The PDK used here is ASAP7 with modified .lib files: the timing, capacitance and power values were changed, while the .lef, .gds and wire RC files are unchanged. All results below are for the modified .lib, and differ from what the original PDK gives.

### src/rtl/ni_injection_packetizer_if.sv
// Bundle of descriptor, payload-word and router-facing flit signals for the
// injection packetizer. "master" is the packetizer side, "slave" the environment.
interface ni_injection_packetizer_if #(
    parameter int PAYLOAD_W = 32,
    parameter int COORD_W   = 3,
    parameter int MAX_LEN   = 15,
    parameter int LEN_W     = $clog2(MAX_LEN + 1),
    parameter int FLIT_W    = PAYLOAD_W + 2
);
    // Handshakes: a transfer happens on a rising clk edge where valid && ready
    // (descriptor, payload word) or o_upstream_req && i_on_off (flit). A
    // pending flit holds o_flit/o_upstream_req stable until it is consumed.
    logic                 i_msg_valid;
    logic                 o_msg_ready;
    logic [COORD_W-1:0]   i_msg_dst_x;
    logic [COORD_W-1:0]   i_msg_dst_y;
    logic [LEN_W-1:0]     i_msg_len;
    logic                 i_word_valid;
    logic                 o_word_ready;
    logic [PAYLOAD_W-1:0] i_word_data;
    logic [FLIT_W-1:0]    o_flit;
    logic                 o_upstream_req;
    logic                 i_on_off;
    logic                 o_len_err;
    logic [15:0]          o_pkt_cnt;
    logic                 dbg_state;

    modport master (
        input  i_msg_valid, i_msg_dst_x, i_msg_dst_y, i_msg_len,
        input  i_word_valid, i_word_data, i_on_off,
        output o_msg_ready, o_word_ready, o_flit, o_upstream_req,
        output o_len_err, o_pkt_cnt, dbg_state
    );

    modport slave (
        output i_msg_valid, i_msg_dst_x, i_msg_dst_y, i_msg_len,
        output i_word_valid, i_word_data, i_on_off,
        input  o_msg_ready, o_word_ready, o_flit, o_upstream_req,
        input  o_len_err, o_pkt_cnt, dbg_state
    );
endinterface

### src/rtl/ni_injection_packetizer.sv
// Network-interface injection stage: turns a descriptor plus payload words into
// a HEAD / BODY... / TAIL flit packet, with a single-entry output register.
module ni_injection_packetizer #(
    parameter int PAYLOAD_W = 32,
    parameter int COORD_W   = 3,
    parameter int MAX_LEN   = 15,
    parameter int LEN_W     = $clog2(MAX_LEN + 1),
    parameter int SRC_X     = 0,
    parameter int SRC_Y     = 0,
    parameter int FLIT_W    = PAYLOAD_W + 2
) (
    input  logic                        clk,
    input  logic                        reset_n,
    ni_injection_packetizer_if.master   bus
);
    localparam logic [1:0] T_HEAD      = 2'b00;
    localparam logic [1:0] T_BODY      = 2'b01;
    localparam logic [1:0] T_TAIL      = 2'b10;
    localparam logic [1:0] T_HEAD_TAIL = 2'b11;

    typedef enum logic {
        IDLE = 1'b0,
        BODY = 1'b1
    } state_t;

    state_t               state;
    logic [LEN_W-1:0]     rem;
    logic                 slot_free;
    logic                 msg_fire;
    logic                 word_fire;
    logic                 flit_fire;
    logic                 len_bad;
    logic                 last_word;
    logic [PAYLOAD_W-1:0] head_payload;

    // The output register can take a new flit when empty or being drained now.
    assign slot_free = !bus.o_upstream_req || bus.i_on_off;

    assign bus.o_msg_ready  = reset_n && (state == IDLE) && slot_free;
    assign bus.o_word_ready = reset_n && (state == BODY) && slot_free;
    assign bus.dbg_state    = state;

    assign msg_fire  = bus.i_msg_valid && bus.o_msg_ready;
    assign word_fire = bus.i_word_valid && bus.o_word_ready;
    assign flit_fire = bus.o_upstream_req && bus.i_on_off;
    assign len_bad   = 32'(bus.i_msg_len) > 32'(MAX_LEN);
    assign last_word = (rem == LEN_W'(1));

    assign head_payload = PAYLOAD_W'({bus.i_msg_dst_x, bus.i_msg_dst_y,
                                      COORD_W'(SRC_X), COORD_W'(SRC_Y),
                                      bus.i_msg_len});

    always_ff @(posedge clk or negedge reset_n) begin
        if (!reset_n) begin
            state              <= IDLE;
            rem                <= '0;
            bus.o_flit         <= '0;
            bus.o_upstream_req <= 1'b0;
            bus.o_len_err      <= 1'b0;
            bus.o_pkt_cnt      <= '0;
        end else begin
            bus.o_len_err <= 1'b0;

            // Type bit 1 set means TAIL or HEAD_TAIL: the packet is complete.
            if (flit_fire) begin
                bus.o_upstream_req <= 1'b0;
                if (bus.o_flit[FLIT_W-1])
                    bus.o_pkt_cnt <= bus.o_pkt_cnt + 16'd1;
            end

            case (state)
                IDLE: begin
                    if (msg_fire) begin
                        if (len_bad) begin
                            bus.o_len_err <= 1'b1;
                        end else if (bus.i_msg_len == '0) begin
                            bus.o_flit         <= {T_HEAD_TAIL, head_payload};
                            bus.o_upstream_req <= 1'b1;
                        end else begin
                            bus.o_flit         <= {T_HEAD, head_payload};
                            bus.o_upstream_req <= 1'b1;
                            rem                <= bus.i_msg_len;
                            state              <= BODY;
                        end
                    end
                end
                BODY: begin
                    if (word_fire) begin
                        bus.o_flit         <= {last_word ? T_TAIL : T_BODY, bus.i_word_data};
                        bus.o_upstream_req <= 1'b1;
                        rem                <= rem - LEN_W'(1);
                        if (last_word)
                            state <= IDLE;
                    end
                end
                default: state <= IDLE;
            endcase
        end
    end
endmodule
### src/flat_wrapper.sv
// flat-port wrapper written by rule: the top's interface ports become plain ports
module ni_injection_packetizer_flat 
#(
    parameter int PAYLOAD_W = 32,
    parameter int COORD_W   = 3,
    parameter int MAX_LEN   = 15,
    parameter int LEN_W     = $clog2(MAX_LEN + 1),
    parameter int SRC_X     = 0,
    parameter int SRC_Y     = 0,
    parameter int FLIT_W    = PAYLOAD_W + 2
)
  (clk, reset_n, bus_i_msg_valid, bus_i_msg_dst_x, bus_i_msg_dst_y, bus_i_msg_len, bus_i_word_valid, bus_i_word_data, bus_i_on_off, bus_o_msg_ready, bus_o_word_ready, bus_o_flit, bus_o_upstream_req, bus_o_len_err, bus_o_pkt_cnt, bus_dbg_state);
  ni_injection_packetizer_if #(.PAYLOAD_W(PAYLOAD_W), .COORD_W(COORD_W), .MAX_LEN(MAX_LEN), .LEN_W(LEN_W), .FLIT_W(FLIT_W)) bus_i ();
  input  logic clk;
  input  logic reset_n;
  input wire logic [$bits(bus_i.i_msg_valid)-1:0] bus_i_msg_valid;
  input wire logic [$bits(bus_i.i_msg_dst_x)-1:0] bus_i_msg_dst_x;
  input wire logic [$bits(bus_i.i_msg_dst_y)-1:0] bus_i_msg_dst_y;
  input wire logic [$bits(bus_i.i_msg_len)-1:0] bus_i_msg_len;
  input wire logic [$bits(bus_i.i_word_valid)-1:0] bus_i_word_valid;
  input wire logic [$bits(bus_i.i_word_data)-1:0] bus_i_word_data;
  input wire logic [$bits(bus_i.i_on_off)-1:0] bus_i_on_off;
  output wire logic [$bits(bus_i.o_msg_ready)-1:0] bus_o_msg_ready;
  output wire logic [$bits(bus_i.o_word_ready)-1:0] bus_o_word_ready;
  output wire logic [$bits(bus_i.o_flit)-1:0] bus_o_flit;
  output wire logic [$bits(bus_i.o_upstream_req)-1:0] bus_o_upstream_req;
  output wire logic [$bits(bus_i.o_len_err)-1:0] bus_o_len_err;
  output wire logic [$bits(bus_i.o_pkt_cnt)-1:0] bus_o_pkt_cnt;
  output wire logic [$bits(bus_i.dbg_state)-1:0] bus_dbg_state;
  assign bus_i.i_msg_valid = bus_i_msg_valid;
  assign bus_i.i_msg_dst_x = bus_i_msg_dst_x;
  assign bus_i.i_msg_dst_y = bus_i_msg_dst_y;
  assign bus_i.i_msg_len = bus_i_msg_len;
  assign bus_i.i_word_valid = bus_i_word_valid;
  assign bus_i.i_word_data = bus_i_word_data;
  assign bus_i.i_on_off = bus_i_on_off;
  assign bus_o_msg_ready = bus_i.o_msg_ready;
  assign bus_o_word_ready = bus_i.o_word_ready;
  assign bus_o_flit = bus_i.o_flit;
  assign bus_o_upstream_req = bus_i.o_upstream_req;
  assign bus_o_len_err = bus_i.o_len_err;
  assign bus_o_pkt_cnt = bus_i.o_pkt_cnt;
  assign bus_dbg_state = bus_i.dbg_state;
  ni_injection_packetizer #(.PAYLOAD_W(PAYLOAD_W), .COORD_W(COORD_W), .MAX_LEN(MAX_LEN), .LEN_W(LEN_W), .SRC_X(SRC_X), .SRC_Y(SRC_Y), .FLIT_W(FLIT_W)) u_core (.clk(clk), .reset_n(reset_n), .bus(bus_i));
endmodule
### config.mk
export PLATFORM = asap7
export DESIGN_NAME = ni_injection_packetizer_flat
export DESIGN_NICKNAME = d
export VERILOG_FILES = /design/src/rtl/ni_injection_packetizer_if.sv /design/src/rtl/ni_injection_packetizer.sv /design/src/flat_wrapper.sv
export SDC_FILE = /design/constraint.sdc
export NUM_CORES = 1
export LEC_CHECK = 0
export BUFFER_PORTS_ARGS = -buffer_cell BUFx2_ASAP7_75t_R
export CAP_MARGIN = 30
export CORE_MARGIN = 0.75
export CORE_UTILIZATION = 47
export CORNER = TC
export DETAILED_ROUTE_END_ITERATION = 8
export PLACE_DENSITY = 0.87
export SYNTH_ARGS = -nofsm -noshare
export SYNTH_HDL_FRONTEND = slang
export SYNTH_SLANG_ARGS = --single-unit
export TC_NLDM_LIB_FILES = /design/modified/asap7sc7p5t_AO_RVT_TT_nldm_211120.lib /design/modified/asap7sc7p5t_INVBUF_RVT_TT_nldm_220122.lib /design/modified/asap7sc7p5t_OA_RVT_TT_nldm_211120.lib /design/modified/asap7sc7p5t_SIMPLE_RVT_TT_nldm_211120.lib /design/modified/asap7sc7p5t_SEQ_RVT_TT_nldm_220123.lib
### constraint.sdc
# times in ps, capacitances in fF
create_clock -name clk -period 280 [get_ports clk]
set_input_delay 0 -clock clk [delete_from_list [all_inputs] [get_ports clk]]
set_output_delay 0 -clock clk [all_outputs]
set_load 2 [all_outputs]
### asap7_excerpts/config.mk
# From asap7/config.mk (excerpt)
# A value set with ?= is a default, which the design's own settings replace.
export DONT_USE_CELLS          = *x1p*_ASAP7* *xp*_ASAP7*
export DONT_USE_CELLS          += SDF* ICG*
export MIN_ROUTING_LAYER       ?= M2
export MIN_CLK_ROUTING_LAYER   ?= M4
export MAX_ROUTING_LAYER       ?= M7
### asap7_excerpts/tech.lef
# From asap7/lef/asap7_tech_1x_201209.lef (excerpt)
LAYER M2
  TYPE ROUTING ;
  DIRECTION HORIZONTAL ;
  WIDTH 0.018 ;
  PITCH 0.045 0.036 ;
END M2
LAYER M3
  TYPE ROUTING ;
  DIRECTION VERTICAL ;
  PITCH 0.036 ;
  WIDTH 0.018 ;
END M3
LAYER M4
  TYPE ROUTING ;
  DIRECTION HORIZONTAL ;
  PITCH 0.048 ;
  WIDTH 0.024 ;
END M4
LAYER M5
  TYPE ROUTING ;
  DIRECTION VERTICAL ;
  PITCH 0.048 ;
  WIDTH 0.024 ;
END M5
LAYER M6
  TYPE ROUTING ;
  DIRECTION HORIZONTAL ;
  PITCH 0.064 ;
  WIDTH 0.032 ;
END M6
LAYER M7
  TYPE ROUTING ;
  DIRECTION VERTICAL ;
  PITCH 0.064 ;
  WIDTH 0.032 ;
  TYPE ROUTING ;
  DIRECTION VERTICAL ;
END M7
# From asap7/lef/asap7sc7p5t_28_R_1x_220121a.lef (excerpt)
SITE asap7sc7p5t
  CLASS CORE ;
  SIZE 0.054 BY 0.270 ;
END asap7sc7p5t
### asap7_excerpts/setRC.tcl
# From asap7/setRC.tcl (excerpt)
# kohm/um and fF/um, for estimates until the routed wires are extracted.
set_layer_rc -layer M2 -resistance 4.62311E-02 -capacitance 1.84542E-01
set_layer_rc -layer M3 -resistance 3.63251E-02 -capacitance 1.53955E-01
set_layer_rc -layer M4 -resistance 2.03083E-02 -capacitance 1.89434E-01
set_layer_rc -layer M5 -resistance 1.93005E-02 -capacitance 1.71593E-01
set_layer_rc -layer M6 -resistance 1.18619E-02 -capacitance 1.76146E-01
set_layer_rc -layer M7 -resistance 1.25311E-02 -capacitance 1.47030E-01
set_wire_rc -signal -resistance 3.23151E-02 -capacitance 1.73323E-01
set_wire_rc -clock -resistance 5.13971E-02 -capacitance 1.44549E-01
### asap7_excerpts/modified/cells.lib
/* modified .lib (not the original values) */
/* An excerpt, not the whole library; the values are the modified ones that the flow read. Cells:
   for some kinds of gate, the type with the most instances after synthesis (run 1). It also covers
   part of the worst setup path after layout (run 1). Some of that path's arcs have their delay
   table, with only the index points near the path's slews and loads. Of an arc's conditions, only
   those that set its delay on the path are kept. Further tables are examples, with their first few
   index points only. Units and nominal conditions, the same in each file, are given once. Other
   cells, attributes and tables are omitted. */
/* /design/modified/asap7sc7p5t_AO_RVT_TT_nldm_211120.lib (modified) */
library (asap7sc7p5t_AO_RVT_TT_nldm_211120) {
  delay_model : table_lookup;
  capacitive_load_unit (1,ff);
  leakage_power_unit : "1pW";
  time_unit : "1ps";
  voltage_unit : "1V";
  nom_voltage : 0.7;
  lu_table_template (delay_template_7x7_x1) {
    variable_1 : input_net_transition;
    variable_2 : total_output_net_capacitance;
  }
  power_lut_template (power_template_7x7_x1) {
    variable_1 : input_transition_time;
    variable_2 : total_output_net_capacitance;
  }
  cell (AO21x1_ASAP7_75t_R) {
    area : 0.08748;
    leakage_power () {
      value : 83.7198;
    }
    pin (Y) {
      direction : output;
      function : "(A1 * A2) + (B)";
      timing () {
        related_pin : "A1";
        timing_sense : positive_unate;
        timing_type : combinational;
        cell_rise (delay_template_7x7_x1) {
          index_1 ("5, 10");
          index_2 ("0.72, 1.44, 2.88");
          values ( \
            "23.2233, 27.7815, 36.0641", \
            "24.7664, 29.3224, 37.5974" \
          );
        }
      }
      internal_power () {
        related_pin : "B";
        when : "(!A1 * !A2)";
        rise_power (power_template_7x7_x1) {
          index_1 ("5, 10");
          index_2 ("0.72, 1.44");
          values ( \
            "0.0707504, 0.0735882", \
            "0.0678384, 0.0705159" \
          );
        }
      }
    }
    pin (A1) {
      direction : input;
      capacitance : 0.511543;
    }
    pin (A2) {
      direction : input;
      capacitance : 0.524418;
    }
    pin (B) {
      direction : input;
      capacitance : 0.525078;
    }
  }
}
/* /design/modified/asap7sc7p5t_INVBUF_RVT_TT_nldm_220122.lib (modified) */
library (asap7sc7p5t_INVBUF_RVT_TT_nldm_211120) {
  lu_table_template (delay_template_7x7_x1) {
    variable_1 : input_net_transition;
    variable_2 : total_output_net_capacitance;
  }
  power_lut_template (power_template_7x7_x1) {
    variable_1 : input_transition_time;
    variable_2 : total_output_net_capacitance;
  }
  cell (BUFx2_ASAP7_75t_R) {
    area : 0.0729;
    leakage_power () {
      value : 111.869;
    }
    pin (Y) {
      direction : output;
      function : "A";
    }
    pin (A) {
      direction : input;
      capacitance : 0.598392;
    }
  }
  cell (BUFx3_ASAP7_75t_R) {
    area : 0.08748;
    pin (Y) {
      direction : output;
      function : "A";
      timing () {
        related_pin : "A";
        timing_sense : positive_unate;
        timing_type : combinational;
        cell_fall (delay_template_7x7_x1) {
          index_1 ("10, 20, 40");
          index_2 ("1.44, 2.88, 5.76");
          values ( \
            "17.0496, 19.1268, 22.6209", \
            "20.4809, 22.5399, 26.0147", \
            "26.2526, 28.4186, 32.0086" \
          );
        }
      }
    }
    pin (A) {
      direction : input;
      capacitance : 0.705141;
    }
  }
  cell (INVx1_ASAP7_75t_R) {
    area : 0.04374;
    leakage_power () {
      value : 21.9983;
    }
    pin (Y) {
      direction : output;
      function : "!A";
      timing () {
        related_pin : "A";
        timing_sense : negative_unate;
        timing_type : combinational;
        cell_rise (delay_template_7x7_x1) {
          index_1 ("5, 10");
          index_2 ("0.72, 1.44");
          values ( \
            "10.1535, 14.4666", \
            "12.7881, 17.0754" \
          );
        }
      }
      internal_power () {
        related_pin : "A";
        rise_power (power_template_7x7_x1) {
          index_1 ("5, 10, 20");
          index_2 ("0.72, 1.44, 2.88");
          values ( \
            "0.0972608, 0.0998056, 0.101525", \
            "0.0929896, 0.0953904, 0.0961256", \
            "0.091492, 0.0930096, 0.0960264" \
          );
        }
      }
    }
    pin (A) {
      direction : input;
      capacitance : 0.706718;
    }
  }
}
/* /design/modified/asap7sc7p5t_OA_RVT_TT_nldm_211120.lib (modified) */
library (asap7sc7p5t_OA_RVT_TT_nldm_211120) {
  lu_table_template (delay_template_7x7_x1) {
    variable_1 : input_net_transition;
    variable_2 : total_output_net_capacitance;
  }
  cell (OA211x2_ASAP7_75t_R) {
    area : 0.11664;
    leakage_power () {
      value : 93.4831;
    }
    pin (Y) {
      direction : output;
      function : "(A1 * B * C) + (A2 * B * C)";
      timing () {
        related_pin : "A1";
        timing_sense : positive_unate;
        timing_type : combinational;
        cell_rise (delay_template_7x7_x1) {
          index_1 ("5, 10, 20");
          index_2 ("1.44, 2.88, 5.76");
          values ( \
            "23.7048, 27.4773, 33.7758", \
            "24.9744, 28.7516, 35.0427", \
            "27.7633, 31.5269, 37.7994" \
          );
        }
      }
    }
    pin (A1) {
      direction : input;
      capacitance : 0.458806;
    }
    pin (A2) {
      direction : input;
      capacitance : 0.485894;
    }
    pin (B) {
      direction : input;
      capacitance : 0.370183;
    }
    pin (C) {
      direction : input;
      capacitance : 0.380187;
    }
  }
}
/* /design/modified/asap7sc7p5t_SIMPLE_RVT_TT_nldm_211120.lib (modified) */
library (asap7sc7p5t_SIMPLE_RVT_TT_nldm_211120) {
  lu_table_template (delay_template_7x7_x1) {
    variable_1 : input_net_transition;
    variable_2 : total_output_net_capacitance;
  }
  cell (AND3x1_ASAP7_75t_R) {
    area : 0.08748;
    leakage_power () {
      value : 58.4408;
    }
    pin (Y) {
      direction : output;
      function : "(A * B * C)";
      timing () {
        related_pin : "A";
        timing_sense : positive_unate;
        timing_type : combinational;
        cell_rise (delay_template_7x7_x1) {
          index_1 ("5, 10, 20");
          index_2 ("0.72, 1.44");
          values ( \
            "20.37, 23.8876", \
            "21.5751, 25.1367", \
            "24.2405, 27.6998" \
          );
        }
      }
    }
    pin (A) {
      direction : input;
      capacitance : 0.495394;
    }
    pin (B) {
      direction : input;
      capacitance : 0.464533;
    }
    pin (C) {
      direction : input;
      capacitance : 0.463924;
    }
  }
  cell (NAND2x1_ASAP7_75t_R) {
    area : 0.08748;
    leakage_power () {
      value : 39.2313;
    }
    pin (Y) {
      direction : output;
      function : "(!A) + (!B)";
      timing () {
        related_pin : "A";
        timing_sense : negative_unate;
        timing_type : combinational;
        cell_rise (delay_template_7x7_x1) {
          index_1 ("5, 10, 20");
          index_2 ("0.72, 1.44, 2.88");
          values ( \
            "10.1696, 13.0745, 18.7403", \
            "11.8506, 14.8509, 20.4979", \
            "15.4357, 18.3794, 24.0963" \
          );
        }
      }
    }
    pin (A) {
      direction : input;
      capacitance : 0.871361;
    }
    pin (B) {
      direction : input;
      capacitance : 0.871491;
    }
  }
  cell (NOR2x1_ASAP7_75t_R) {
    area : 0.08748;
    leakage_power () {
      value : 32.0045;
    }
    pin (Y) {
      direction : output;
      function : "(!A * !B)";
      timing () {
        related_pin : "A";
        timing_sense : negative_unate;
        timing_type : combinational;
        cell_rise (delay_template_7x7_x1) {
          index_1 ("5, 10, 20");
          index_2 ("0.72, 1.44");
          values ( \
            "8.64141, 11.2537", \
            "10.0414, 12.6743", \
            "12.2642, 15.1939" \
          );
        }
      }
    }
    pin (A) {
      direction : input;
      capacitance : 0.791074;
    }
    pin (B) {
      direction : input;
      capacitance : 0.803572;
    }
  }
  cell (OR2x2_ASAP7_75t_R) {
    area : 0.08748;
    leakage_power () {
      value : 88.6097;
    }
    pin (Y) {
      direction : output;
      function : "(A) + (B)";
    }
    pin (A) {
      direction : input;
      capacitance : 0.481381;
    }
    pin (B) {
      direction : input;
      capacitance : 0.494726;
    }
  }
  cell (OR3x1_ASAP7_75t_R) {
    area : 0.08748;
    pin (Y) {
      direction : output;
      function : "(A) + (B) + (C)";
      timing () {
        related_pin : "C";
        timing_sense : positive_unate;
        timing_type : combinational;
        cell_fall (delay_template_7x7_x1) {
          index_1 ("5, 10");
          index_2 ("0.72, 1.44");
          values ( \
            "27.4014, 30.905", \
            "28.4925, 32.0174" \
          );
        }
      }
    }
    pin (A) {
      direction : input;
      capacitance : 0.561934;
    }
    pin (B) {
      direction : input;
      capacitance : 0.525409;
    }
    pin (C) {
      direction : input;
      capacitance : 0.525681;
    }
  }
  cell (OR4x1_ASAP7_75t_R) {
    area : 0.10206;
    pin (Y) {
      direction : output;
      function : "(A) + (B) + (C) + (D)";
      timing () {
        related_pin : "A";
        timing_sense : positive_unate;
        timing_type : combinational;
        cell_fall (delay_template_7x7_x1) {
          index_1 ("20, 40, 80");
          index_2 ("0.72, 1.44");
          values ( \
            "34.1771, 38.1742", \
            "39.7951, 43.7639", \
            "48.3559, 52.4344" \
          );
        }
      }
    }
    pin (A) {
      direction : input;
      capacitance : 0.566366;
    }
    pin (B) {
      direction : input;
      capacitance : 0.524262;
    }
    pin (C) {
      direction : input;
      capacitance : 0.520388;
    }
    pin (D) {
      direction : input;
      capacitance : 0.53887;
    }
  }
  cell (OR5x1_ASAP7_75t_R) {
    area : 0.11664;
    pin (Y) {
      direction : output;
      function : "(A) + (B) + (C) + (D) + (E)";
      timing () {
        related_pin : "D";
        timing_sense : positive_unate;
        timing_type : combinational;
        cell_fall (delay_template_7x7_x1) {
          index_1 ("5, 10, 20");
          index_2 ("1.44, 2.88, 5.76");
          values ( \
            "48.2273, 55.3655, 66.9878", \
            "49.3622, 56.471, 68.1094", \
            "51.3251, 58.4585, 70.0793" \
          );
        }
      }
    }
    pin (A) {
      direction : input;
      capacitance : 0.490828;
    }
    pin (B) {
      direction : input;
      capacitance : 0.446184;
    }
    pin (C) {
      direction : input;
      capacitance : 0.444606;
    }
    pin (D) {
      direction : input;
      capacitance : 0.445204;
    }
    pin (E) {
      direction : input;
      capacitance : 0.480647;
    }
  }
  cell (TIEHIx1_ASAP7_75t_R) {
    area : 0.04374;
    leakage_power () {
      value : 0.692698;
    }
    pin (H) {
      direction : output;
      function : "1";
    }
  }
  cell (XNOR2x2_ASAP7_75t_R) {
    area : 0.16038;
    leakage_power () {
      value : 165.576;
    }
    pin (Y) {
      direction : output;
      function : "(A * B) + (!A * !B)";
      timing () {
        related_pin : "B";
        timing_sense : negative_unate;
        timing_type : combinational;
        when : "!A";
        cell_rise (delay_template_7x7_x1) {
          index_1 ("5, 10");
          index_2 ("1.44, 2.88, 5.76");
          values ( \
            "24.2528, 27.0929, 32.2587", \
            "25.5742, 28.3953, 33.5621" \
          );
        }
      }
    }
    pin (A) {
      direction : input;
      capacitance : 0.953202;
    }
    pin (B) {
      direction : input;
      capacitance : 0.921541;
    }
  }
}
/* /design/modified/asap7sc7p5t_SEQ_RVT_TT_nldm_220123.lib (modified) */
library (asap7sc7p5t_SEQ_RVT_TT_nldm_220123) {
  lu_table_template (delay_template_7x7) {
    variable_1 : input_net_transition;
    variable_2 : total_output_net_capacitance;
  }
  power_lut_template (passive_power_template_7x1) {
    variable_1 : input_transition_time;
  }
  cell (DFFASRHQNx1_ASAP7_75t_R) {
    area : 0.37908;
    leakage_power () {
      value : 161.591;
    }
    pin (QN) {
      direction : output;
      function : "IQN";
      timing () {
        related_pin : "CLK";
        timing_sense : non_unate;
        timing_type : rising_edge;
        cell_fall (delay_template_7x7) {
          index_1 ("10, 20, 40, 80");
          index_2 ("1.44, 2.88, 5.76");
          values ( \
            "72.4281, 83.4239, 99.6731", \
            "76.4924, 87.4905, 103.743", \
            "83.3471, 94.3484, 110.605", \
            "93.2911, 104.296, 120.557" \
          );
        }
      }
    }
    pin (CLK) {
      direction : input;
      capacitance : 0.398093;
      internal_power () {
        when : "(!D * !RESETN * !SETN * !QN)";
        rise_power (passive_power_template_7x1) {
          index_1 ("5, 10, 20");
          values ( \
            "0.245653, 0.242979, 0.23849" \
          );
        }
      }
    }
    pin (D) {
      direction : input;
      capacitance : 0.483044;
    }
    pin (RESETN) {
      direction : input;
      capacitance : 0.636219;
    }
    pin (SETN) {
      direction : input;
      capacitance : 0.928327;
    }
    ff (IQN,IQNN) {
      clear : "!SETN";
      clocked_on : "CLK";
      next_state : "!D";
      preset : "!RESETN";
    }
  }
}
(results with the modified .lib)
== Cells and area after synthesis (run 1), for the excerpt's cell types ==
Instances and area
  INVx1: number 64, total area 2.799 µm²
  DFFASRHQNx1: number 56, total area 21.228 µm²
  AO21x1: number 29, total area 2.537 µm²
  AND3x1: number 27, total area 2.362 µm²
  BUFx2: number 14, total area 1.021 µm²
  OA211x2: number 10, total area 1.166 µm²
  XNOR2x2: number 9, total area 1.443 µm²
  NAND2x1: number 9, total area 0.787 µm²
  OR2x2: number 8, total area 0.700 µm²
  NOR2x1: number 5, total area 0.437 µm²
  OR3x1: number 5, total area 0.437 µm²
  OR5x1: number 4, total area 0.467 µm²
  OR4x1: number 2, total area 0.204 µm²
  BUFx3: number 1, total area 0.087 µm²
  TIEHIx1: number 1, total area 0.044 µm²
  other types (15): number 42, total area 4.797 µm²
  total: number 286, total area 40.518 µm²

== Slew, load and delay along the final worst setup path (run 1) ==
Extracted parasitics: loads include the wires, and delays are computed at the effective capacitance, not at the whole load.
Start of the path
  path kind: register to register
  clock arrival at the launching flip-flop: 51.8 ps
Arcs
  DFFASRHQNx1: arc CLK to QN, edges rise to fall, input wire delay 0.0 ps, input transition 39.0 ps, output load 1.65 fF, arc delay 84.6 ps, output arrival 136.4 ps
  OR4x1: arc A to Y, edges fall to fall, input wire delay 0.1 ps, input transition 35.6 ps, output load 1.26 fF, arc delay 41.5 ps, output arrival 178.1 ps
  OR5x1: arc D to Y, edges fall to fall, input wire delay 0.1 ps, input transition 17.7 ps, output load 1.97 fF, arc delay 53.4 ps, output arrival 231.6 ps
  BUFx3: arc A to Y, edges fall to fall, input wire delay 0.1 ps, input transition 25.5 ps, output load 1.40 fF, arc delay 22.0 ps, output arrival 253.7 ps
  OR3x1: arc C to Y, edges fall to fall, input wire delay 0.1 ps, input transition 7.7 ps, output load 1.31 fF, arc delay 30.8 ps, output arrival 284.7 ps
  BUFx3: arc A to Y, edges fall to fall, input wire delay 0.1 ps, input transition 15.7 ps, output load 1.47 fF, arc delay 19.0 ps, output arrival 303.8 ps
  XNOR2x2: arc B to Y, edges fall to rise, input wire delay 0.1 ps, input transition 7.6 ps, output load 0.55 fF, arc delay 23.2 ps, output arrival 327.1 ps
At the end point
  arrival: 327.1 ps
  data required time: 315.3 ps
  slack: -11.8 ps

(results with the modified .lib)
==> results of run 1 <==
==> where the power goes <==
part | internal [uW] | switching (uW)
Combinational | 334 | 303
Clock | 22.2 | 61.5
Sequential | 343 | 56.5
==> area by class of cell <==
cell class	count	area [sq um]
well taps	68	1.98
fillers	400	22.5
repair buffers	224	17.7
inverters	65	2.89
clock buffers	5	0.365
tie cells	57	2.49
multi-input cells	150	15.6
clock inverters	2	0.0875
flip-flops and latches	56	21.2
==> flip-flops by register name, indices dropped and copies added (netlist names) <==
name / count
u_core.rem: 4
u_core.bus.o_flit: 34
u_core.bus.o_pkt_cnt: 16
u_core.bus.dbg_state: 1
u_core.bus.o_upstream_req: 1
==> cell families (layout without fill, tap and decap cells) <==
group	after synthesis	in the layout	share of synthesized area, %
XOR/XNOR	13	13	5.29
other	2	57	0.216
AND/OR/NAND/NOR	73	75	16.5
AO/OA/AOI/OAI	62	62	15.8
buffers and inverters	80	296	9.82
flip-flops	56	56	52.4
==> Yosys cell counts (all sizes together) <==
master     count
OA211         10
BUF           15
INV           65
AO21          30
OA21           6
NOR2           5
AOI211         1
XNOR2         13
TIEHI          1
AO32           1
AND2          10
TIELO          1
OR5            4
AND3          27
AOI21          9
OR2            8
DFFASRHQN     56
AO221          1
AND4           2
OR3            5
OR4            2
NAND2         10
OAI21          3
OA33           1
==> per-stage QoR <==
step	setup slack, ps	std cells	area (sq um)
after floorplan	-29.1	341	43.3
after global placement	-6.72	518	53.5
after detailed placement	-11.3	518	53.5
after CTS	-11.2	616	60.7
after global routing	-19.4	627	62.3
final	-11.8	627	62.3
==> timing repair <==
action,CTS,global route
gates cloned,0,7
pin swaps,4,16
setup endpoints to repair,40,32
setup buffers,2,3
endpoints found under the hold margin,93,1
hold buffers,89,1
resized for setup,0,18
==> tightest hold or removal path, delay by kind of cell <==
family,cells,cell delay [ps]
buffers and inverters,4,100
==> worst paths after layout <==
| check | endpoint | cells past startpoint | start |
|---|---|---|---|
| hold / removal | u_core.bus.o_pkt_cnt[7]$_DFFE_PN0P_ | 4 | reset_n |
| max in group asynchronous | u_core.rem[3]$_DFFE_PN0P_ | 4 | reset_n |
| min in group clk | u_core.bus.o_flit[16]$_DFFE_PN0P_ | 5 | bus_i_word_data[16] |
| setup / recovery | u_core.bus.o_pkt_cnt[8]$_DFFE_PN0P_ | 6 | u_core.bus.o_pkt_cnt[1]$_DFFE_PN0P_ |
| setup reg to reg | u_core.bus.o_pkt_cnt[8]$_DFFE_PN0P_ | 6 | u_core.bus.o_pkt_cnt[1]$_DFFE_PN0P_ |
| hold reg to reg | u_core.bus.o_pkt_cnt[15]$_DFFE_PN0P_ | 1 | u_core.bus.o_pkt_cnt[15]$_DFFE_PN0P_ |
==> layer usage <==
layer	GRT usage [%]	routed length (microns)	vias to the layer above
M1	-	-	1391
M2	20.8	321	1901
M3	21.8	515	285
M4	3.07	113	57
M5	2.89	44	0
M6	0	0	0
M7	0	0	-
==> run metrics, run 1 <==
most common cell after layout, fill and taps aside=BUFx2; first-pass GRT wire length=1480 microns; library cells used by synthesis=30; Slew @ Worst Pin=144 ps; I/O pins=102; Mapped Cells=286; VDD IR max=5.49 mV; Seq cells post-synth=56; outcome=finished, violations left; Final period util=104%; Cell Area, Synth=40.5 sq um; kind of cell adding the most delay to the critical path=simple AND/OR/NAND/NOR gates; Chip Height=10.8 microns; static leakage=0.0318 uW; startpoint types=flop; synth top area cells=DFFASRHQNx1 (52%), INVx1 (6.9%), AO21x1 (6.3%), AND3x1 (5.8%), XNOR2x2 (3.6%); hold slack=-3.82 ps; Syn Area/Cell=0.142 sq um; vias per cell=5.80; PwrDens=18,000 mW/mm^2; crit path time final=292 ps; DP HPWL=639 microns; Critical Path Fanout Max=3; Reg2Reg Setup Slack=-12 ps; critical path, cell by cell=OR4x1, OR5x1, BUFx3, OR3x1, BUFx3, XNOR2x2; max_cap viols=0; RePlAce Congestion=0.552; critical path type=flop to flop; Root Buffer=BUFx2; number of buffers added on ports=100; share of cells above drive strength 1=50.1%; CP max stage delay=85 ps; Setup Viol. Count Final=9; commonest non-fill, non-tap cells in the layout=BUFx2 (195), INVx1 (65), DFFASRHQNx1 (56), TIEHIx1 (56), AO21x1 (29); Layout Area Growth over Synthesis=53.8%; Die Wd=10.8 microns; Core ar.=84.8 sq um; Total Wirelength=995 microns; CTS sink count=56; area of the die=116 sq um; DR iter-0 viols=71; TNS Setup=-44.5 ps; Row Count=34; worst skew pair latency=52 ps; RSZ-0062 raised after global routing=yes; Worst Path Required=315 ps; Hold Vio Cnt, Final=13; CTS tree=done; Setup Skew=5.37 ps; post-route setup slack=-11.8 ps; Pre-Repair DR Iteration Count=4; Rel. slew slack=55.1%; Post-route DRC=0; Yosys top cell by area=DFFASRHQNx1; failing checks=negative hold slack, negative setup slack; crit end category=flop; CP max stage cell=DFFASRHQNx1; overall routing resource usage=9.97%; Reg clk slew, reported paths=39 ps; Max Fclk=3430 MHz; Final Power=1120 uW; Ant. Diodes=0; Final ANT Viol Nets=0; WP data arrival=327 ps; Initial Utilization=47.8%; Max Slew Vio Count=0; Core Util, Final=73.5%; H-tree levels=2; Buf/Inv on CP=2; Wirelength per Cell=1.59 microns; Yosys top cell area share=52.4%; most frequent CP cell=BUFx3; GRT overflow=0; via count=3,634; vias in the first global route=3,404; pin count of the biggest net entering global routing=57; nets=606; Worst Hold Class=input pin to asynchronous set/reset pin; Clock Path Buffers=2; Num CTS Buffers=5; Yosys Warn Count=1; sequential area share after synthesis=52.4%
(Power assumes the default switching activity.)
==> inputs of run 2 (changes only) <==
CORE_UTILIZATION = 37   (was 47)
CTS_CLUSTER_DIAMETER = 20   (was not set)
PLACE_DENSITY = 0.73   (was 0.87)
SLEW_MARGIN = 20   (was not set)
(results with the modified .lib)
==> run 2 against run 1 <==
- critical path depth stayed put
- largest cell class unchanged
- via count increased by 1.1%
- the flow finishes with violations (negative setup slack)
- largest power group unchanged
- non-clock buffer count is 13 higher
- routed wire length down 2.1%
- global-route usage shrank 1.5 points
- flip-flop and latch count unchanged
- utilization fell by 14 points
- die area is 23% higher
- maximum frequency down 1.7%
- critical endpoint is now u_core.bus.o_flit[10]$_DFFE_PN0P_
==> run metrics, run 2 (synthesis gave the netlist of run 1 again) <==
outcome=finished, violations left; failing checks=negative setup slack; crit path time final=297 ps (+4.91 ps); post-route setup slack=-16.7 ps (-4.91 ps); Slew @ Worst Pin=129 ps (-14.2 ps); Root Buffer=BUFx2; Core Util, Final=59.3% (-14 points); Ant. Diodes=0 (unchanged); crit end category=flop; Critical Path Fanout Max=7 (+4); Setup Viol. Count Final=39 (+30); CTS tree=done; nets=618 (+2.0%); CP max stage delay=95 ps (+10 ps); CTS sink count=56 (unchanged); GRT overflow=0 (unchanged); max_cap viols=0 (unchanged); share of cells above drive strength 1=51.4% (+1.3 points); fillcell total=547 (+37%); Row Count=38 (+12%); Hold Vio Cnt, Final=0 (-13); most common cell after layout, fill and taps aside=BUFx2; Rel. slew slack=59.5% (+4.4 points); DP HPWL=673 microns (+5.4%); Core ar.=107 sq um (+26%); Layout Area Growth over Synthesis=56.5%; vias per cell=5.67 (-2.2%); Chip Height=12.0 microns (+11%); number of buffers added on ports=100 (unchanged); M4 WL=92 microns (-19%); TNS Setup=-446 ps (-402 ps); Setup Skew=5.35 ps (-0.0212 ps); PwrDens=17,800 mW/mm^2 (-0.95%); Initial Utilization=37.9% (-9.9 points); CP max stage cell=DFFASRHQNx1; Final period util=106% (+1.8 points); top flop regs=u_core.bus.o_flit x34, u_core.bus.o_pkt_cnt x16, u_core.rem x4; via count=3,673 (+1.1%); critical path, cell by cell=BUFx3, AND2x4, AO21x2, AND2x4, OA211x2, AOI21x1; worst skew pair latency=54 ps (+3 ps); Max Slew Vio Count=0 (unchanged); RePlAce Congestion=0.525 (-4.9%); Reg2Reg Setup Slack=-17 ps (-5 ps); Total Wirelength=974 microns (-2.1%); overall routing resource usage=8.45% (-1.5 points); I/O pins=102 (unchanged); Post-route DRC=0 (unchanged); M2 WL=323 microns (+0.62%); static leakage=0.0324 uW (+1.8%); DR iter-0 viols=23 (-68%); Worst Path Required=312 ps (-4 ps); Final ANT Viol Nets=0 (unchanged); critical path type=flop to flop; Num CTS Buffers=5 (unchanged); RSZ-0062 raised after global routing=yes; Reg clk slew, reported paths=41 ps (+2 ps); M3 routed WL=516 microns (+0.19%); startpoint types=flop; H-tree levels=2 (unchanged); Buf/Inv on CP=1 (-1); Placement Setup Slack=-13.1 ps (-1.80 ps); hold slack=3.57 ps (+7.39 ps); Clock Path Buffers=2 (unchanged); VDD IR max=6.86 mV (+25%); Max Fclk=3370 MHz (-1.7%); Largest register FFs=34 (unchanged); WP data arrival=328 ps (about the same); commonest non-fill, non-tap cells in the layout=BUFx2 (207), INVx1 (65), DFFASRHQNx1 (56), TIEHIx1 (56), AO21x1 (29); Die Wd=12.0 microns (+11%); pin count of the biggest net entering global routing=53 (-7.0%); Wirelength per Cell=1.50 microns (-5.3%); Worst Hold Class=input pin to flop; Top reg by flops=u_core.bus.o_flit; vias in the first global route=3,614 (+6.2%); kind of cell adding the most delay to the critical path=compound AO/OA/AOI/OAI gates; most frequent CP cell=AND2x4; first-pass GRT wire length=1550 microns (+4.6%); area of the die=143 sq um (+23%); Pre-Repair DR Iteration Count=2 (-2)
[run 2: worst paths after layout]
kind | from | endpoint | cells after the start
worst max-delay path | u_core.bus.dbg_state$_DFF_PN0_ | u_core.bus.o_flit[10]$_DFFE_PN0P_ | 6
worst min-delay path | bus_i_on_off | u_core.bus.o_pkt_cnt[0]$_DFFE_PN0P_ | 5
worst max register to register | u_core.bus.dbg_state$_DFF_PN0_ | u_core.bus.o_flit[10]$_DFFE_PN0P_ | 6
worst min register to register | u_core.bus.o_pkt_cnt[15]$_DFFE_PN0P_ | u_core.bus.o_pkt_cnt[15]$_DFFE_PN0P_ | 1
max in group asynchronous | reset_n | u_core.bus.o_flit[29]$_DFFE_PN0P_ | 6
min in group asynchronous | reset_n | u_core.rem[0]$_DFFE_PN0P_ | 5
[run 2: per-layer routing]
layer,vias to the layer above,global-route usage (%),share of wire (%)
M7,-,0,0
M3,228,19.0,53
M4,59,2.65,9.4
M6,0,0,0
M5,0,2.50,4.2
M1,1415,-,-
M2,1971,16.9,33
[run 2: report_power, final]
group,internal (uW),total (uW),switching [uW]
Sequential,343,399,55.8
Combinational,330,628,298
Clock,36.1,102,65.6
[run 2: through the flow]
step / instance area, sq um / cells / power (uW)
2_1_floorplan: 43.3 / 341 / 761
3_5_place_dp: 54.4 / 533 / 977
6_report: 63.4 / 648 / 1130
5_1_grt: 63.4 / 648 / 1180
4_1_cts: 62.3 / 639 / 1120
3_3_place_gp: 54.4 / 533 / 970
[run 2: repair_timing]
action / in CTS / in global routing
gates resized for setup: 2 / 6
setup buffers: 1 / 2
hold endpoints to repair: 94 / 6
pin swaps: 19 / 14
endpoints found under the setup margin: 41 / 46
gates cloned: 1 / 1
hold buffers: 96 / 6
[run 2: worst reg2reg max path: stages (launching register included)]
cell,delay [ps]
DFFASRHQNx1,95
BUFx3,28
AND2x4,16
AO21x2,47
AND2x4,33
OA211x2,38
AOI21x1,17
[run 2: layout make-up]
class                           count  area [sq um]  share of cell area [%]
Sequential cell                    56          21.2                    33.5
Timing Repair Buffer              237          18.4                    29.0
Inverter                           65          2.87                    4.53
Tap cell                           76          2.22                    3.50
Multi-Input combinational cell    149          15.5                    24.5
Tie cell                           57          2.49                    3.93
Clock buffer                        7         0.598                   0.943
Clock inverter                      1        0.0437                  0.0690
==> inputs of run 3 (changes only) <==
SKIP_LAST_GASP = 1   (was not set)
(results with the modified .lib)
==> run 3 against run 2 <==
- final cell count did not move
- clock-buffer cell count did not move
- maximum frequency fell by 0.12%
- sequential power barely moved
- global-route usage barely moved
- first-iteration DRC count fell by 17%
- flip-flop and latch count did not move
- the flow still finishes with violations (negative setup slack)
- clock skew rose by 0.51 ps
==> run metrics, run 3 (synthesis gave the netlist of run 1 again) <==
RePlAce Congestion=0.525 (unchanged); pin count of the biggest net entering global routing=53 (unchanged); Final period util=106% (+0.13 points); Setup Skew=5.86 ps (+0.510 ps); Core ar.=107 sq um (unchanged); area of the die=143 sq um (unchanged); overall routing resource usage=8.46% (+0.010 points); Layout Area Growth over Synthesis=56.5% (unchanged); Critical Path Fanout Max=22 (+15); Top reg by flops=u_core.bus.o_flit; nets=618 (unchanged); Max Fclk=3370 MHz (-0.12%); Slew @ Worst Pin=129 ps (-0.0178 ps); Worst Path Required=313 ps (about the same); outcome=finished, violations left; Root Buffer=BUFx2; hold_sp=bus_i_on_off; failing checks=negative setup slack; worst hold endpoint=u_core.bus.o_pkt_cnt[0]$_DFFE_PN0P_; most common cell after layout, fill and taps aside=BUFx2; Final Power=1130 uW (about the same); crit end category=flop; GRT overflow=0 (unchanged); Final ANT Viol Nets=0 (unchanged); number of buffers added on ports=100 (unchanged); PwrDens=17,800 mW/mm^2 (about the same); Hold Vio Cnt, Final=0 (unchanged); commonest non-fill, non-tap cells in the layout=BUFx2 (207), INVx1 (65), DFFASRHQNx1 (56), TIEHIx1 (56), AO21x1 (29); worst r2r src=u_core.bus.dbg_state$_DFF_PN0_; Reg-to-Reg End=u_core.bus.o_flit[9]$_DFFE_PN0P_; Worst Hold Path Cells=5 (unchanged); Row Count=38 (unchanged); worst skew pair latency=55 ps (about the same); Initial Utilization=37.9% (unchanged); RSZ-0062 raised after global routing=yes; Num CTS Buffers=5 (unchanged); I/O pins=102 (unchanged); share of cells above drive strength 1=51.4% (unchanged); CTS sink count=56 (unchanged); Worst Hold Class=input pin to flop; Post-route DRC=0 (unchanged); Rel. slew slack=59.5% (about the same); Pre-Repair DR Iteration Count=3 (+1); first-pass GRT wire length=1560 microns (+0.19%); top flop regs=u_core.bus.o_flit x34, u_core.bus.o_pkt_cnt x16, u_core.rem x4; vias in the first global route=3,621 (+0.19%); Clock Path Buffers=2 (unchanged); crit path time final=297 ps (+0.360 ps); vias per cell=5.64 (-0.49%); Placement Setup Slack=-13.1 ps (unchanged); max_cap viols=0 (unchanged); Total Wirelength=978 microns (+0.41%); Reg clk slew, reported paths=41 ps (about the same); Largest register FFs=34 (unchanged); fillcell total=547 (unchanged); H-tree levels=2 (unchanged); DR iter-0 viols=19 (-17%); VDD IR max=6.86 mV (about the same); static leakage=0.0324 uW (about the same); Wirelength per Cell=1.51 microns (+0.41%); crit path from=u_core.bus.dbg_state$_DFF_PN0_; via count=3,655 (-0.49%); Ant. Diodes=0 (unchanged); DP HPWL=673 microns (unchanged); critical path type=flop to flop; WP data arrival=330 ps (+2 ps); Die Wd=12.0 microns (unchanged); Chip Height=12.0 microns (unchanged); Max Slew Vio Count=0 (unchanged); Setup Viol. Count Final=39 (unchanged); Reg2Reg Setup Slack=-17 ps (about the same); post-route setup slack=-17.0 ps (-0.360 ps); startpoint types=flop; CTS tree=done; Reg2Reg Depth=6 (unchanged); hold slack=2.99 ps (-0.573 ps)
==> run 3: cell counts in the layout (fill, tap and decap cells not counted) <==
No cell type changed its count.
==> run 3: final cells by class <==
class	instances	area (sq um)	area share, %
tie cells	57	2.49	3.93
repair buffers	237	18.4	29.0
inverters	65	2.87	4.53
flip-flops and latches	56	21.2	33.5
clock inverters	1	0.0437	0.0690
multi-input cells	149	15.5	24.5
clock buffers	7	0.598	0.943
well taps	76	2.22	3.50
==> run 3: worst max path at each step <==
| stage | to | slack, ps | depth (start not counted) |
|---|---|---|---|
| CTS | u_core.rem[1]$_DFFE_PN0P_ | -12 | 6 |
| detailed placement | u_core.bus.o_pkt_cnt[15]$_DFFE_PN0P_ | -13 | 5 |
| floorplan | u_core.bus.o_pkt_cnt[15]$_DFFE_PN0P_ | -29 | 5 |
| finish | u_core.bus.o_flit[9]$_DFFE_PN0P_ | -17 | 6 |
| global placement | u_core.rem[1]$_DFFE_PN0P_ | -6 | 6 |
| global route | u_core.bus.o_flit[10]$_DFFE_PN0P_ | -23 | 6 |
==> run 3: repair_timing <==
item,4_1_cts,5_1_grt
gates resized for setup,2,6
endpoints found under the setup margin,41,46
hold buffers,96,6
setup buffers,1,2
pin swaps,11,11
gates cloned,1,1
endpoints found under the hold margin,94,6
==> run 3: critical path, stage by stage (launching register included) <==
cell and delay [ps]:
DFFASRHQNx1 95, BUFx3 28, AND2x4 16, AO21x2 46, NAND2x2 23, BUFx6f 26, AO21x1 34
==> run 3: per-stage QoR <==
| stage | setup TNS [ps] | instances | util (%) | cell area, sq um |
|---|---|---|---|---|
| 2_1_floorplan | -591 | 341 | - | 43.3 |
| 3_3_place_gp | -142 | 533 | 50.9 | 54.4 |
| 3_5_place_dp | -227 | 533 | 50.9 | 54.4 |
| 4_1_cts | -336 | 639 | 58.3 | 62.3 |
| 5_1_grt | -731 | 648 | 59.3 | 63.4 |
| 6_report | -489 | 648 | 59.3 | 63.4 |
==> run 3: metal layers <==
layer  vias up  GRT usage (%)  share of wire, %  wire, microns
M1        1415              -                 -              -
M2        1981           16.9                34            330
M3         200           19.1                53            518
M4          59           2.65               9.0             88
M5           0           2.50               4.2             41
M6           0              0                 0              0
M7           -              0                 0              0
==> run 3: power by group <==
group	leakage, uW	switching (uW)	internal (uW)	total, uW
logic	0.0263	297	330	628
clock network	0.000514	66.1	36.1	102
registers	0.00554	55.7	343	399
